[config.mk]
export PLATFORM = asap7
export DESIGN_NAME = mcdf_reg_slave
export DESIGN_NICKNAME = d
export VERILOG_FILES = /design/src/rtl/mcdf_reg_pkg.sv /design/src/rtl/mcdf_ctrl_reg.sv /design/src/rtl/mcdf_reg_slave.sv
export SDC_FILE = /design/constraint.sdc
export NUM_CORES = 1
export LEC_CHECK = 0
export BUFFER_PORTS_ARGS = -buffer_cell BUFx2_ASAP7_75t_R
export CELL_PAD_IN_SITES_DETAIL_PLACEMENT = 0
export CELL_PAD_IN_SITES_GLOBAL_PLACEMENT = 1
export CORE_UTILIZATION = 40
export CORNER = TC
export CTS_CLUSTER_SIZE = 10
export DETAILED_ROUTE_END_ITERATION = 10
export HOLD_SLACK_MARGIN = 5.0
export PLACE_DENSITY = 0.9
export SLEW_MARGIN = 20
export SYNTH_ARGS = -nofsm -noshare
export SYNTH_HDL_FRONTEND = slang
export SYNTH_HIERARCHICAL = 1
export SYNTH_MINIMUM_KEEP_SIZE = 0
export SYNTH_SLANG_ARGS = --single-unit
[constraint.sdc]
# times in ps, capacitances in fF
create_clock -name clk -period 320 [get_ports clk]
set_input_delay 16 -clock clk [delete_from_list [all_inputs] [get_ports clk]]
set_output_delay 16 -clock clk [all_outputs]
set_load 2 [all_outputs]
[src/rtl/mcdf_reg_pkg.sv]
// Package for the MCDF register slave.
// Holds the command encoding, the register address map, the ctrl field
// layout and the ctrl reset value. The slave and its per-channel ctrl
// register both import it.
package mcdf_reg_pkg;

  typedef enum logic [1:0] {
    IDLE = 2'b00,
    RD   = 2'b01,
    WR   = 2'b10,
    RSV  = 2'b11
  } cmd_e;

  localparam logic [7:0] CTRL_BASE = 8'h00;
  localparam logic [7:0] STAT_BASE = 8'h10;
  localparam logic [7:0] ERR_ADDR  = 8'h20;

  // ctrl register field layout
  localparam int unsigned CTRL_W   = 6;
  localparam int unsigned EN_OFF   = 0;
  localparam int unsigned PRIO_OFF = 1;
  localparam int unsigned PRIO_W   = 2;
  localparam int unsigned LEN_OFF  = 3;
  localparam int unsigned LEN_W    = 3;

  // en=1, prio=3, len=0
  localparam logic [31:0] CTRL_RST = 32'h0000_0007;

  function automatic logic word_aligned(input logic [1:0] lsb);
    return lsb == 2'b00;
  endfunction

endpackage

[src/rtl/mcdf_ctrl_reg.sv]
// One channel's control register.
// Ports:
//   clk, rstn : clock, asynchronous active-low reset
//   wr_en     : write strobe (legal WR decoded to this channel)
//   wr_data   : low ctrl bits of the write data
//   ctrl      : full register value (for read-back)
//   en/prio/len : decoded fields driven to the datapath
module mcdf_ctrl_reg
  import mcdf_reg_pkg::*;
(
  input  logic              clk,
  input  logic              rstn,
  input  logic              wr_en,
  input  logic [CTRL_W-1:0] wr_data,
  output logic [CTRL_W-1:0] ctrl,
  output logic              en,
  output logic [PRIO_W-1:0] prio,
  output logic [LEN_W-1:0]  len
);

  always_ff @(posedge clk or negedge rstn) begin
    if (!rstn) begin
      ctrl <= CTRL_RST[CTRL_W-1:0];
    end else if (wr_en) begin
      ctrl <= wr_data;
    end
  end

  assign en   = ctrl[EN_OFF];
  assign prio = ctrl[PRIO_OFF +: PRIO_W];
  assign len  = ctrl[LEN_OFF +: LEN_W];

endmodule

[src/rtl/mcdf_reg_slave.sv]
// MCDF register-bank slave on the register command bus.
// Decodes IDLE/RD/WR, holds per-channel ctrl registers, exposes live FIFO
// margin status and a saturating illegal-access counter. Reads return data
// the cycle after the RD command; every other cycle the read bus is zero.
// Ports:
//   clk, rstn      : clock, asynchronous active-low reset
//   cmd            : 00 IDLE, 01 RD, 10 WR, 11 reserved
//   cmd_addr       : word-aligned byte address
//   cmd_data_m2s   : write data
//   cmd_data_s2m   : registered read data
//   ch_margin      : per-channel free FIFO slots (8 bits each)
//   ch_en/ch_prio/ch_len : per-channel config to the datapath
module mcdf_reg_slave
  import mcdf_reg_pkg::*;
#(
  parameter int unsigned CH_NUM = 3,
  parameter int unsigned ADDR_W = 8,
  parameter int unsigned DATA_W = 32,
  parameter int unsigned ERR_W  = 16
) (
  input  logic                clk,
  input  logic                rstn,
  input  logic [1:0]          cmd,
  input  logic [ADDR_W-1:0]   cmd_addr,
  input  logic [DATA_W-1:0]   cmd_data_m2s,
  output logic [DATA_W-1:0]   cmd_data_s2m,
  input  logic [CH_NUM*8-1:0] ch_margin,
  output logic [CH_NUM-1:0]   ch_en,
  output logic [CH_NUM*2-1:0] ch_prio,
  output logic [CH_NUM*3-1:0] ch_len
);

  cmd_e              cmd_c;
  logic [CTRL_W-1:0] ctrl_q [CH_NUM];
  logic [CH_NUM-1:0] ctrl_we;
  logic [ERR_W-1:0]  err_cnt;
  logic              illegal;
  logic              err_clr;
  logic [DATA_W-1:0] rd_data;
  logic              unused_wdata;

  assign cmd_c        = cmd_e'(cmd);
  assign unused_wdata = ^cmd_data_m2s[DATA_W-1:CTRL_W];

  always_comb begin
    int unsigned addr_i;
    int unsigned ctrl_off;
    int unsigned stat_off;
    logic        aligned;
    logic        hit_ctrl;
    logic        hit_stat;
    logic        hit_err;

    addr_i   = 32'(cmd_addr);
    // Offsets wrap to huge values below their base, so a single "<" bound
    // checks both ends of each window.
    ctrl_off = addr_i - 32'(CTRL_BASE);
    stat_off = addr_i - 32'(STAT_BASE);
    aligned  = word_aligned(cmd_addr[1:0]);
    hit_ctrl = aligned && (ctrl_off < 4 * CH_NUM);
    hit_stat = aligned && (stat_off < 4 * CH_NUM);
    hit_err  = aligned && (addr_i == 32'(ERR_ADDR));

    rd_data = '0;
    ctrl_we = '0;
    for (int unsigned i = 0; i < CH_NUM; i++) begin
      if (hit_ctrl && ctrl_off == 4 * i) begin
        rd_data = DATA_W'(ctrl_q[i]);
        ctrl_we[i] = (cmd_c == WR);
      end
      if (hit_stat && stat_off == 4 * i) begin
        rd_data = DATA_W'(ch_margin[8*i +: 8]);
      end
    end
    if (hit_err) begin
      rd_data = DATA_W'(err_cnt);
    end

    err_clr = (cmd_c == WR) && hit_err;
    unique case (cmd_c)
      RD:      illegal = !(hit_ctrl || hit_stat || hit_err);
      WR:      illegal = !(hit_ctrl || hit_err);
      RSV:     illegal = 1'b1;
      default: illegal = 1'b0;
    endcase
  end

  for (genvar g = 0; g < CH_NUM; g++) begin : g_ch
    mcdf_ctrl_reg u_ctrl (
      .clk     (clk),
      .rstn    (rstn),
      .wr_en   (ctrl_we[g]),
      .wr_data (cmd_data_m2s[CTRL_W-1:0]),
      .ctrl    (ctrl_q[g]),
      .en      (ch_en[g]),
      .prio    (ch_prio[PRIO_W*g +: PRIO_W]),
      .len     (ch_len[LEN_W*g +: LEN_W])
    );
  end

  always_ff @(posedge clk or negedge rstn) begin
    if (!rstn) begin
      err_cnt <= '0;
    end else if (err_clr) begin
      err_cnt <= '0;
    end else if (illegal && err_cnt != '1) begin
      err_cnt <= err_cnt + 1'b1;
    end
  end

  // Unmapped reads already yield zero from the mux, so any RD just captures it.
  always_ff @(posedge clk or negedge rstn) begin
    if (!rstn) begin
      cmd_data_s2m <= '0;
    end else begin
      cmd_data_s2m <= (cmd_c == RD) ? rd_data : '0;
    end
  end

endmodule
# Word level (Yosys, flattened, before mapping)
# Index checks and enable logic that the tools add are counted.
word_totals:
  register_bits: 66
  output_inout_bits: 50
classes:
  n_addsub: 2
  magnitude_cmp: 2
  eq_ne: 9
  n_mux: 14
  n_reduce_logical: 20
ops:
  columns: ["operator", "count"]
  rows:
  - ["32-bit 2-to-1 mux", 6]
  - ["32-bit zero test", 2]
  - ["32-bit by 3-bit == test with 1-bit output, second input constant", 1]
  - ["32-bit by 4-bit == test with 1-bit output, second input constant", 1]
  - ["32-bit by 4-bit < comparator with 1-bit output, second input constant", 1]
  - ["16-bit 2-to-1 mux", 2]
  - ["16-bit by 1-bit adder with 16-bit output, second input constant", 1]
  - ["16-bit inequality test, second input constant", 1]
  - ["1-bit logical AND", 11]
  - ["8-bit by 5-bit subtractor with 9-bit output, second input constant", 1]
  - ["8-bit by 3-bit == test with 1-bit output, second input constant", 1]
  - ["8-bit by 4-bit == test with 1-bit output, second input constant", 1]
  - ["8-bit by 6-bit == test with 1-bit output, second input constant", 1]
  - ["8-bit by 4-bit < comparator with 1-bit output, second input constant", 1]
  - ["8-bit 2-to-1 mux", 1]
  - ["6-bit 2-to-1 mux", 1]
  - ["2-bit == test, second input constant", 2]
  - ["1-bit logical OR", 3]
  - ["1-bit 2-to-1 mux", 3]
  - ["1-bit one-hot mux with 3 select lines", 1]
  - ["2-bit by 1-bit == test with 1-bit output, second input constant", 1]
  - ["1-bit zero test", 2]
  - ["2-bit zero test", 1]
  - ["2-bit nonzero test", 1]

# Depth between registers and ports, before layout
# Gate-level depths: netlist of the first run.
depth:
  depth_word: 11
  mapped_depth: 7
  mapped_depth_nobuf: 5

# Cells and area by module
# Netlist of the first run, hierarchy kept.
by_module_without_submodules:
  columns: ["mod", "n_inst", "cells_per_inst", "area_each_um2", "seq_area_each_um2"]
  rows:
  - ["mcdf_reg_slave", 1, 237, 31.332, 12.131]
  - ["mcdf_ctrl_reg", 3, 32, 4.272, 2.274]

# Least setup slack after synthesis of the first run
# OpenSTA, ideal clock, no wires.
synth_timing:
  kind: "register to register"
  start: "register err_cnt[11]"
  end: "register err_cnt[13]"
  setup_ps: 22.6
  t_arrival_ps: 266.9
  required_time_ps: 297.4
  path_slack_ps: 30.5
  path_stages_with_launch: 7
  n_path_buf: 1
  period_less_slack_ps: 289.5
  cell_sequence: "DFFASRHQNx1 -> OR3x1 -> OR4x1 -> OR3x1 -> BUFx2 -> AND5x1 -> OAI21x1"
synth_via:
  elab_chain_cells: 3
  word_cells_on_any_way: 6
synth_lines:
  columns: ["element", "line_no", "source"]
  rows:
  - ["from (decl)", "mcdf_reg_slave.sv:36", "logic [ERR_W-1:0] err_cnt;"]
  - ["from (signal assigned)", "mcdf_reg_slave.sv:107", "err_cnt <= err_cnt + 1'b1;"]
  - ["16-bit by 1-bit adder with 16-bit output or 16-bit inequality test (tied branches)", "mcdf_reg_slave.sv:107, mcdf_reg_slave.sv:106", null]
  - ["16-bit 2-to-1 mux or 1-bit logical AND (tied branches)", "mcdf_reg_slave.sv:106", "end else if (illegal && err_cnt != '1) begin"]
  - ["16-bit 2-to-1 mux or 2-bit nonzero test (tied branches)", null, null]
# Several ways; a longest one is shown, not always the timed one. The select of a mux whose other input is x is not followed.
# A chain may end at the register's enable or synchronous reset.

# Final worst setup path of the first run
layout_timing:
  start: "register err_cnt[6]"
  end: "register err_cnt[5]"
layout_via:
  elab_chain_cells: 3
layout_lines:
  columns: ["element", "line_no"]
  rows:
  - ["16-bit inequality test", "mcdf_reg_slave.sv:106"]
  - ["1-bit logical AND", "mcdf_reg_slave.sv:106"]
  - ["2-bit nonzero test (no line)", null]
# Every way passes these cells.

==> summary.txt, run 1 <==
area grow syn2layout: 21.8%
I/O Pins: 118
share of the synthesized area in the top cell type: 42.9%
Yosys reg bits: 50
slack of the worst reg-to-reg path: 20 ps
Rel. slew slack: 36.7%
highest routed metal layer: M5
setup ws final: 20.4 ps
max capacitance violation total: 0
H-tree lvl count: 2
leading cell type in the layout, fill and taps excluded: BUFx2
CP endpoint kind: flop
worst slew pin tran: 203 ps
Root Buffer: BUFx2
FF-to-FF End: err_cnt[5]
placer congestion estimate: 0.542
Syn Area/Cell: 0.133 sq um
commonest non-fill, non-tap cells in the layout: BUFx2 (99), INVx1 (53), DFFASRHQNx1 (50), TIEHIx1 (50), NOR2x1 (34)
TritonRoute pass-1 iters: 4
vias in the first global route: 3350
Starting Density: 41.1%
post-synthesis sequential area ratio: 42.9%
critical path launch point: err_cnt[6]
Register-to-Register Path Depth: 6
crit-path max FO: 9
post-layout util: 50.0%
clk_skew: 6.41 ps
Place WS: 30.2 ps
Hold WS: 5.26 ps
via/cell ratio: 6.48
Initial DRC Count: 107
DR WL M3: 460 um
max frequency: 3.34 GHz
startpoint types: flop
IO buf count: 75
filler cell count: 567
Yosys cell types: 31
ANT cells: 0
core box area: 107 sq um
Setup Total Neg Slack: 0 ps
Peak VDD IR: 0.00203 V
Remaining DRCs: 0
min-delay worst type: input pin to async pin
mapped cell area: 44.1 sq um
die height: 12.5 um
dpl hpwl: 753 um
CTS sink count: 50
total number of vias: 3482
top cells by area, synth: DFFASRHQNx1 (43%), NOR2x1 (6.7%), BUFx2 (6.4%), INVx1 (5.3%), AO22x1 (4.2%)
status: finished, final reports clean
largest net degree at the start of global routing: 42
Final period util: 93.6%
fin crit period: 300 ps
Clock transition at path regs: 43 ps
M4 WL: 112 um
cells after synthesis: 333
Row Count: 38
Req. time, crit path: 373 ps
CTS tree: built
remaining global-route overflow: 0
DIE AREA: 156 sq um
clock tree buffer depth: 2
CP arrival: 352 ps
cts repair resizes: 0
WL/cell: 1.81 um
GRT Util Overall: 7.71%
Cell Pwr Density: 6450 nW/um^2
fin nets: 529
fraction of layout cells with a size suffix above 1: 33.0%
die width: 12.5 um
max-slew violations: 0
Yosys warnings: 35
Static Leak: 40.7 nW
Post-Route WL: 972 um
cell taking the most area after synthesis: DFFASRHQNx1
final hold vios: 0
WS Path Type: flop to flop
Num CTS Buffers: 5
unrepaired setup endpoints after global routing: no
insertion delay to the later sink of the worst-skew pair: 57 ps
WL M2: 344 um
final antenna-violating net count: 0
Critical Path Sink: err_cnt[5]
Reg2Reg Launch Point: err_cnt[6]
setup violators final: 0
global-route wire length before repair: 1560 um
-- cells in the mapped netlist --
| cell | n |
|---|---|
| AND2x2 | 11 |
| AND3x1 | 12 |
| AND4x1 | 8 |
| AND5x1 | 8 |
| AO211x2 | 1 |
| AO21x1 | 11 |
| AO21x2 | 12 |
| AO221x1 | 6 |
| AO22x1 | 14 |
| AO32x1 | 12 |
| AOI211x1 | 2 |
| AOI21x1 | 1 |
| BUFx2 | 39 |
| BUFx6f | 4 |
| DFFASRHQNx1 | 50 |
| INVx1 | 53 |
| NAND2x1 | 4 |
| NOR2x1 | 34 |
| NOR3x1 | 2 |
| OA211x2 | 3 |
| OA21x2 | 4 |
| OA22x2 | 1 |
| OA31x2 | 3 |
| OAI21x1 | 2 |
| OR2x2 | 6 |
| OR3x1 | 7 |
| OR3x2 | 1 |
| OR4x1 | 13 |
| OR5x1 | 4 |
| TIEHIx1 | 4 |
| TIELOx1 | 1 |
-- sequential cells by signal, indices dropped and copies added, names as in the netlist --
name	count
g_ch.u_ctrl/ctrl	18
cmd_data_s2m	16
err_cnt	16
-- stage by stage --
step | power (W) | std cells | cell area [sq um]
after floorplan | 0.000242 | 394 | 46.8
after global placement | 0.000270 | 512 | 51.9
after detailed placement | 0.000271 | 512 | 51.9
after CTS | 0.000348 | 537 | 53.8
after global routing | 0.000359 | 537 | 53.8
final | 0.000347 | 537 | 53.8
-- critical path: stages, from the launching register on --
cell         delay, ps
DFFASRHQNx1         81
OR4x1               47
OR2x2               34
OR3x1               52
BUFx3               33
AND4x1              18
AO221x1             30
-- what timing repair did --
item,in CTS,in global routing
setup buffers,0,0
hold endpoints to repair,51,0
hold buffers,18,0
-- layout make-up --
type	instances	area, sq um	share of cell area [%]
timing repair buffer	103	7.65	14.2
tie	66	2.89	5.37
clock inverter	1	0.0875	0.163
clock buffer	6	0.437	0.813
multi-input combinational	182	19.2	35.8
inverter	53	2.32	4.31
tap	76	2.22	4.12
sequential	50	19.0	35.2
-- layer usage --
metal,up-vias,GRT usage (%)
M1,1318,-
M4,55,2.34
M3,252,15.2
M6,0,0
M5,0,3.10
M2,1857,17.2
M7,-,0
-- worst min path at each step --
stage	startpoint	endpoint	slack (ps)	cells past startpoint
floorplan	rstn	g_ch[0].u_ctrl/ctrl[0]	-11	0
global placement	cmd_data_m2s[5]	g_ch[1].u_ctrl/ctrl[5]	43	2
detailed placement	cmd_data_m2s[5]	g_ch[2].u_ctrl/ctrl[5]	43	2
CTS	rstn	g_ch[2].u_ctrl/ctrl[4]	6	2
global route	cmd_data_m2s[5]	g_ch[0].u_ctrl/ctrl[5]	5	4
finish	rstn	g_ch[2].u_ctrl/ctrl[4]	5	2
-- power by group --
part	internal (W)	switching, W	total (W)	leakage, nW
Combinational	0.0000499	0.0000539	0.000104	31.6
Sequential	0.000155	0.0000118	0.000166	8.59
Clock	0.0000207	0.0000561	0.0000768	0.512
Total	0.000225	0.000122	0.000347	40.7
-- cell families (layout without fill, tap and decap cells) --
family	after synthesis	count (layout)	share of synthesized area, %
AOI/OAI and AO/OA	72	72	19.9
DFF	50	50	42.9
and+or+nand+nor	110	110	23.6
other	5	66	0.495
buffers and inverters	96	163	13.0
No activity file was read; power rests on OpenSTA's default activity.
==> run 2, diff against run 1 <==
--- a/config.mk
+++ b/config.mk
@@ -8,6 +8,7 @@
 export BUFFER_PORTS_ARGS = -buffer_cell BUFx2_ASAP7_75t_R
 export CELL_PAD_IN_SITES_DETAIL_PLACEMENT = 0
 export CELL_PAD_IN_SITES_GLOBAL_PLACEMENT = 1
+export CORE_MARGIN = 1.2
 export CORE_UTILIZATION = 40
 export CORNER = TC
 export CTS_CLUSTER_SIZE = 10
==> run 2 against run 1 <==
  * Cell count up 0.93%
  * Highest routed layer unchanged
  * Critical path depth down 1
  * Clock power up 29%
  * Critical endpoint is now err_cnt[3]
  * Fmax down 0.14%
  * Largest cell class unchanged
  * Largest power group unchanged
==> summary.txt, run 2 (synthesis results as in run 1) <==
status: finished, final reports clean (unchanged)
CTS tree: built (unchanged)
largest reg by FF count: g_ch.u_ctrl/ctrl (unchanged)
die height: 12.9 um (was 12.5 um)
leading cell type in the layout, fill and taps excluded: BUFx2 (unchanged)
cts repair resizes: 0 (unchanged)
Root Buffer: BUFx2 (unchanged)
worst slew pin tran: 119 ps (was 203 ps)
DIE AREA: 167 sq um (was 156 sq um)
Setup Total Neg Slack: 0 ps (unchanged)
remaining global-route overflow: 0 (unchanged)
Final period util: 93.8% (was 93.6%)
biggest regs: g_ch.u_ctrl/ctrl x18, cmd_data_s2m x16, err_cnt x16 (unchanged)
dpl hpwl: 768 um (was 753 um)
insertion delay to the later sink of the worst-skew pair: 58 ps (was 57 ps)
fraction of layout cells with a size suffix above 1: 33.7% (was 33.0%)
die width: 12.9 um (was 12.5 um)
TritonRoute pass-1 iters: 4 (unchanged)
Peak VDD IR: 0.00248 V (was 0.00203 V)
max-slew violations: 0 (unchanged)
largest net degree at the start of global routing: 30 (was 42)
placer congestion estimate: 0.571 (was 0.542)
I/O Pins: 118 (unchanged)
GRT Util Overall: 7.25% (was 7.71%)
Post-Route WL: 1000 um (was 972 um)
clock tree buffer depth: 2 (unchanged)
startpoint types: flop (unchanged)
final hold vios: 0 (unchanged)
Req. time, crit path: 356 ps (was 373 ps)
global-route wire length before repair: 1580 um (was 1560 um)
H-tree lvl count: 2 (unchanged)
CTS sink count: 50 (unchanged)
Initial DRC Count: 136 (was 107)
fin crit period: 300 ps (about the same)
slowest stage delay, CP: 81 ps (about the same)
hold_buf cts: 20 (was 18)
post-layout util: 50.8% (was 50.0%)
setup violators final: 0 (unchanged)
commonest non-fill, non-tap cells in the layout: BUFx2 (104), INVx1 (53), DFFASRHQNx1 (50), TIEHIx1 (50), NOR2x1 (34) (was BUFx2 (99), INVx1 (53), DFFASRHQNx1 (50), TIEHIx1 (50), NOR2x1 (34))
via/cell ratio: 6.51 (was 6.48)
WS Path Type: flop to flop (unchanged)
Num CTS Buffers: 5 (unchanged)
IO buf count: 75 (unchanged)
cell breakdown of the critical path: OR4x1, OR2x2, OR3x1, AND2x2, AOI211x1 (was OR4x1, OR2x2, OR3x1, BUFx3, AND4x1, AO221x1)
Sequential cell area: 19.0 sq um (unchanged)
area grow syn2layout: 23.1% (was 21.8%)
Largest register FFs: 18 (unchanged)
unrepaired setup endpoints after global routing: no (unchanged)
max capacitance violation total: 0 (unchanged)
vias in the first global route: 3318 (was 3350)
Clock transition at path regs: 44 ps (was 43 ps)
buffer count from post-CTS setup fixing: 0 (unchanged)
fin nets: 533 (was 529)
crit-path max FO: 9 (unchanged)
Cell Pwr Density: 6820 nW/um^2 (was 6450 nW/um^2)
max frequency: 3.33 GHz (was 3.34 GHz)
final antenna-violating net count: 0 (unchanged)
Remaining DRCs: 0 (unchanged)
ANT cells: 0 (unchanged)
CP arrival: 336 ps (was 352 ps)
slowest CP cell: DFFASRHQNx1 (unchanged)
core box area: 107 sq um (about the same)
clk_skew: 7.31 ps (was 6.41 ps)
combined area of the multi-input logic cells: 19.2 sq um (unchanged)
Static Leak: 41.3 nW (was 40.7 nW)
min-delay worst type: input pin to flop (was input pin to async pin)
Starting Density: 41.3% (was 41.1%)
filler cell count: 561 (was 567)
CP endpoint kind: flop (unchanged)
total number of vias: 3530 (was 3482)
Row Count: 38 (unchanged)
WL/cell: 1.85 um (was 1.81 um)
Rel. slew slack: 62.8% (was 36.7%)
run 2: changes by cell type in the layout (fill, tap and decap cells not counted):
cell / previous run / this run
BUFx2: 99 / 104
BUFx10: 0 / 1
BUFx3: 10 / 9
BUFx8: 0 / 1
INVx4: 1 / 0
run 2: metrics by stage:
stage	hold slack (ps)	cell area (sq um)	cells	power, W	setup WS [ps]
floorplan	-10.7	46.8	394	0.000242	30.5
global placement	35.2	51.9	511	0.000270	28.5
detailed placement	35.9	51.9	511	0.000271	29.2
CTS	5.74	54.1	539	0.000370	23.5
global route	5.14	54.4	542	0.000382	14.2
finish	6.91	54.4	542	0.000370	20.0
run 2: where the power goes:
part           internal [W]  switching, W
sequential         0.000154     0.0000118
clock             0.0000425     0.0000568
combinational     0.0000504     0.0000544
total              0.000247      0.000123
run 2: final cells by class:
cell class | count | area share, %
flip-flops and latches | 50 | 34.9
inverters | 53 | 4.27
tie cells | 66 | 5.31
clock buffers | 8 | 1.50
well taps | 76 | 4.08
repair buffers | 107 | 14.6
multi-input cells | 182 | 35.4
run 2: final timing paths:
path / from / endpoint / slack (ps) / depth (start not counted)
min in group asynchronous: rstn / cmd_data_s2m[1] / 8 / 4
max reg2reg: err_cnt[6] / err_cnt[3] / 20 / 5
min: ch_margin[6] / cmd_data_s2m[6] / 7 / 4
max: err_cnt[6] / err_cnt[3] / 20 / 5
max in group asynchronous: rstn / g_ch[1].u_ctrl/ctrl[1] / 243 / 4
min reg2reg: err_cnt[15] / err_cnt[15] / 64 / 1
run 2: metal layers:
| metal | vias up | wire, um | global-route usage, % |
|---|---|---|---|
| M7 | - | 0 | 0 |
| M6 | 0 | 0 | 0 |
| M1 | 1327 | - | - |
| M2 | 1858 | 352 | 16.6 |
| M3 | 293 | 468 | 13.8 |
| M4 | 52 | 132 | 2.61 |
| M5 | 0 | 47 | 2.66 |
run 2: worst max-delay path, delay by kind of cell (launching register included):
kind             cells  cell delay [ps]
AO/OA/AOI/OAI        1               19
flip-flops           1               81
AND/OR/NAND/NOR      4              176
==> run 3, diff against run 2 <==
--- a/config.mk
+++ b/config.mk
@@ -5,6 +5,7 @@
 export SDC_FILE = /design/constraint.sdc
 export NUM_CORES = 1
 export LEC_CHECK = 0
+export ABC_AREA = 1
 export BUFFER_PORTS_ARGS = -buffer_cell BUFx2_ASAP7_75t_R
 export CELL_PAD_IN_SITES_DETAIL_PLACEMENT = 0
 export CELL_PAD_IN_SITES_GLOBAL_PLACEMENT = 1
@@ -14,7 +15,7 @@
 export CTS_CLUSTER_SIZE = 10
 export DETAILED_ROUTE_END_ITERATION = 10
 export HOLD_SLACK_MARGIN = 5.0
-export PLACE_DENSITY = 0.9
+export PLACE_DENSITY = 0.88
 export SLEW_MARGIN = 20
 export SYNTH_ARGS = -nofsm -noshare
 export SYNTH_HDL_FRONTEND = slang
==> run 3 against run 2 <==
  * Design area grew 13%
  * Clock-buffer cell count is 2 lower
  * Combinational power rose by 59%
  * Highest routed layer unchanged
  * Critical path type unchanged
  * Clock skew is 2.4 ps lower
  * Total power is 26% higher
  * First-iteration DRC count fell by 63%
  * Cell count up 12%
  * Area after synthesis rose by 9.7%
  * Utilization up 1.2 points
  * Worst hold slack hardly changed
==> summary.txt, run 3 <==
cell breakdown of the critical path: NOR2x1, NAND2x2, NOR3x2, NAND3x2, NOR2x2, AOI21x1, BUFx6f, NAND2x1, OAI21x1 (was OR4x1, OR2x2, OR3x1, AND2x2, AOI211x1)
Root Buffer: BUFx4 (was BUFx2)
Final period util: 95.7% (was 93.8%)
fin crit period: 306 ps (was 300 ps)
Starting Density: 40.9% (was 41.3%)
ANT cells: 0 (unchanged)
die height: 13.4 um (was 12.9 um)
Flop pwr share: 41.4% (was 44.9%)
cell taking the most area after synthesis: DFFASRHQNx1 (unchanged)
Initial DRC Count: 51 (was 136)
Cell Pwr Density: 7570 nW/um^2 (was 6820 nW/um^2)
asr flop ratio synth: 100% (unchanged)
CP arrival: 347 ps (was 336 ps)
clk_skew: 4.89 ps (was 7.31 ps)
H-tree lvl count: 2 (unchanged)
Remaining DRCs: 0 (unchanged)
area grow syn2layout: 27.2% (was 23.1%)
Row Count: 40 (was 38)
global-route wire length before repair: 1600 um (was 1580 um)
Syn Area/Cell: 0.138 sq um (was 0.133 sq um)
commonest non-fill, non-tap cells in the layout: BUFx2 (133), INVx1 (64), DFFASRHQNx1 (50), TIEHIx1 (50), OAI21x1 (44) (was BUFx2 (104), INVx1 (53), DFFASRHQNx1 (50), TIEHIx1 (50), NOR2x1 (34))
Yosys reg bits: 50 (unchanged)
vias in the first global route: 3406 (was 3318)
max-slew violations: 0 (unchanged)
biggest regs: g_ch.u_ctrl/ctrl x18, cmd_data_s2m x16, err_cnt x16 (unchanged)
Setup Total Neg Slack: 0 ps (unchanged)
slowest stage delay, CP: 77 ps (was 81 ps)
NetSw: 0.000176 W (was 0.000123 W)
CTS tree: built (unchanged)
cells after synthesis: 350 (was 333)
hold path depth: 5 (was 4)
DIE AREA: 180 sq um (was 167 sq um)
Yosys warnings: 35 (unchanged)
CTS sink count: 50 (unchanged)
setup violators final: 0 (unchanged)
insertion delay to the later sink of the worst-skew pair: 60 ps (was 58 ps)
Req. time, crit path: 360 ps (was 356 ps)
Num CTS Buffers: 5 (unchanged)
Yosys cell types: 30 (was 31)
share of the synthesized area in the top cell type: 39.1% (was 42.9%)
Peak VDD IR: 0.00309 V (was 0.00248 V)
remaining global-route overflow: 0 (unchanged)
top cells by area, synth: DFFASRHQNx1 (39%), OAI21x1 (11%), INVx1 (5.8%), BUFx2 (5.4%), NAND2x2 (5.4%) (was DFFASRHQNx1 (43%), NOR2x1 (6.7%), BUFx2 (6.4%), INVx1 (5.3%), AO22x1 (4.2%))
fraction of layout cells with a size suffix above 1: 39.3% (was 33.7%)
Register-to-Register Path Depth: 9 (was 5)
via/cell ratio: 5.63 (was 6.51)
Clock transition at path regs: 32 ps (was 44 ps)
TritonRoute pass-1 iters: 3 (was 4)
leading cell type in the layout, fill and taps excluded: BUFx2 (unchanged)
largest net degree at the start of global routing: 29 (was 30)
post-synthesis sequential area ratio: 39.1% (was 42.9%)
WS Path Type: flop to flop (unchanged)
die width: 13.4 um (was 12.9 um)
largest reg by FF count: g_ch.u_ctrl/ctrl (unchanged)
fin nets: 594 (was 533)
CP endpoint kind: flop (unchanged)
final antenna-violating net count: 0 (unchanged)
crit-path max FO: 15 (was 9)
clock tree buffer depth: 2 (unchanged)
slack of the worst reg-to-reg path: 14 ps (was 20 ps)
GRT Util Overall: 6.80% (was 7.25%)
I/O Pins: 118 (unchanged)
IO buf count: 75 (unchanged)
Static Leak: 48.0 nW (was 41.3 nW)
Crit path max-delay family: simple AND/OR/NAND/NOR gates (unchanged)
worst slew pin tran: 114 ps (was 119 ps)
total number of vias: 3419 (was 3530)
final hold vios: 0 (unchanged)
status: finished, final reports clean (unchanged)
slowest CP cell: DFFASRHQNx1 (unchanged)
dpl hpwl: 752 um (was 768 um)
WL/cell: 1.61 um (was 1.85 um)
clock network power share: 22.9% (was 26.8%)
core box area: 118 sq um (was 107 sq um)
Largest register FFs: 18 (unchanged)
mapped cell area: 48.4 sq um (was 44.1 sq um)
Sw Share: 37.8% (was 33.2%)
cts repair resizes: 0 (unchanged)
Commonest cells post-synth: INVx1 (64), DFFASRHQNx1 (50), OAI21x1 (44) (was INVx1 (53), DFFASRHQNx1 (50), BUFx2 (39))
max frequency: 3.26 GHz (was 3.33 GHz)
worst path buffer plus inverter count: 1 (was 0)
top-count cell post-synth: INVx1 (unchanged)
placer congestion estimate: 0.532 (was 0.571)
placed instance area: 56.2 sq um (was 51.9 sq um)
Internal: 0.000290 W (was 0.000247 W)
Rel. slew slack: 64.4% (was 62.8%)
unrepaired setup endpoints after global routing: no (unchanged)
total stage count of the critical path: 9 (was 5)
ys flop type: DFFASRHQNx1 (unchanged)
min-delay worst type: input pin to flop (unchanged)
Post-Route WL: 979 um (was 1000 um)
startpoint types: flop (unchanged)
Comb power frac: 35.7% (was 28.3%)
max capacitance violation total: 0 (unchanged)
Finished Cell Area: 61.6 sq um (was 54.4 sq um)
==> run 3: path summary, 6_finish.rpt <==
path / start / end
worst max-delay path: err_cnt[2] / err_cnt[13]
max in group asynchronous: rstn / g_ch[2].u_ctrl/ctrl[0]
worst max register to register: err_cnt[2] / err_cnt[13]
worst min register to register: g_ch[2].u_ctrl/ctrl[3] / g_ch[2].u_ctrl/ctrl[3]
worst min-delay path: cmd_data_m2s[3] / g_ch[1].u_ctrl/ctrl[3]
min in group asynchronous: rstn / g_ch[0].u_ctrl/ctrl[1]
==> run 3: stage by stage <==
| step | cells | worst slack (ps) | utilization [%] | hold slack, ps | total power [W] |
|---|---|---|---|---|---|
| 5_1_grt | 607 | 1.91 | 52.1 | 6.08 | 0.000483 |
| 4_1_cts | 602 | 10.3 | 51.7 | 6.47 | 0.000462 |
| 6_report | 607 | 13.7 | 52.1 | 6.92 | 0.000467 |
| 3_5_place_dp | 537 | 11.9 | 47.5 | 38.4 | 0.000349 |
| 3_3_place_gp | 537 | 14.7 | 47.5 | 38.3 | 0.000346 |
| 2_1_floorplan | 411 | 4.98 | - | -10.7 | 0.000321 |
==> run 3: cell families (layout without fill, tap and decap cells) <==
family	count (synthesis)	after routing	share of synthesized area, %
buffers and inverters	106	222	13.9
flip-flops	50	50	39.1
XOR/XNOR	11	11	3.64
AND/OR/NAND/NOR	100	100	22.3
other	5	66	0.451
AO/OA/AOI/OAI	78	78	20.6
==> run 3: timing repair <==
item,4_1_cts,5_1_grt
setup buffers,0,4
hold buffers,57,1
endpoints found under the setup margin,0,9
hold endpoints to repair,48,2
==> run 3: worst reg2reg max path: stages (launching register included) <==
cell	delay, ps
DFFASRHQNx1	77
NOR2x1	27
NAND2x2	27
NOR3x2	27
NAND3x2	30
NOR2x2	21
AOI21x1	17
BUFx6f	30
NAND2x1	22
OAI21x1	10
==> run 3: layer usage <==
metal	GRT usage, %	wire [um]	up-vias
M2	14.5	370	1850
M6	0	0	0
M4	2.12	79	52
M1	-	-	1348
M3	13.9	479	169
M5	2.59	50	0
M7	0	0	-
==> run 3: cell type report <==
| class | count | area (sq um) |
|---|---|---|
| clock buffer | 6 | 0.685 |
| fill | 609 | 56.7 |
| multi-input combinational | 189 | 22.5 |
| tie | 66 | 2.89 |
| clock inverter | 2 | 0.204 |
| inverter | 64 | 2.80 |
| timing repair buffer | 150 | 11.2 |
| sequential | 50 | 19.0 |
| tap | 80 | 2.33 |
==> run 3: power by group through the flow <==
stage                     logic (W)  clock network (W)  registers (W)
after floorplan            0.000120                  0       0.000201
final                      0.000167           0.000107       0.000193
after global placement     0.000148                  0       0.000198
after global routing       0.000176           0.000113       0.000195
after detailed placement   0.000150                  0       0.000199
after CTS                  0.000159           0.000108       0.000194
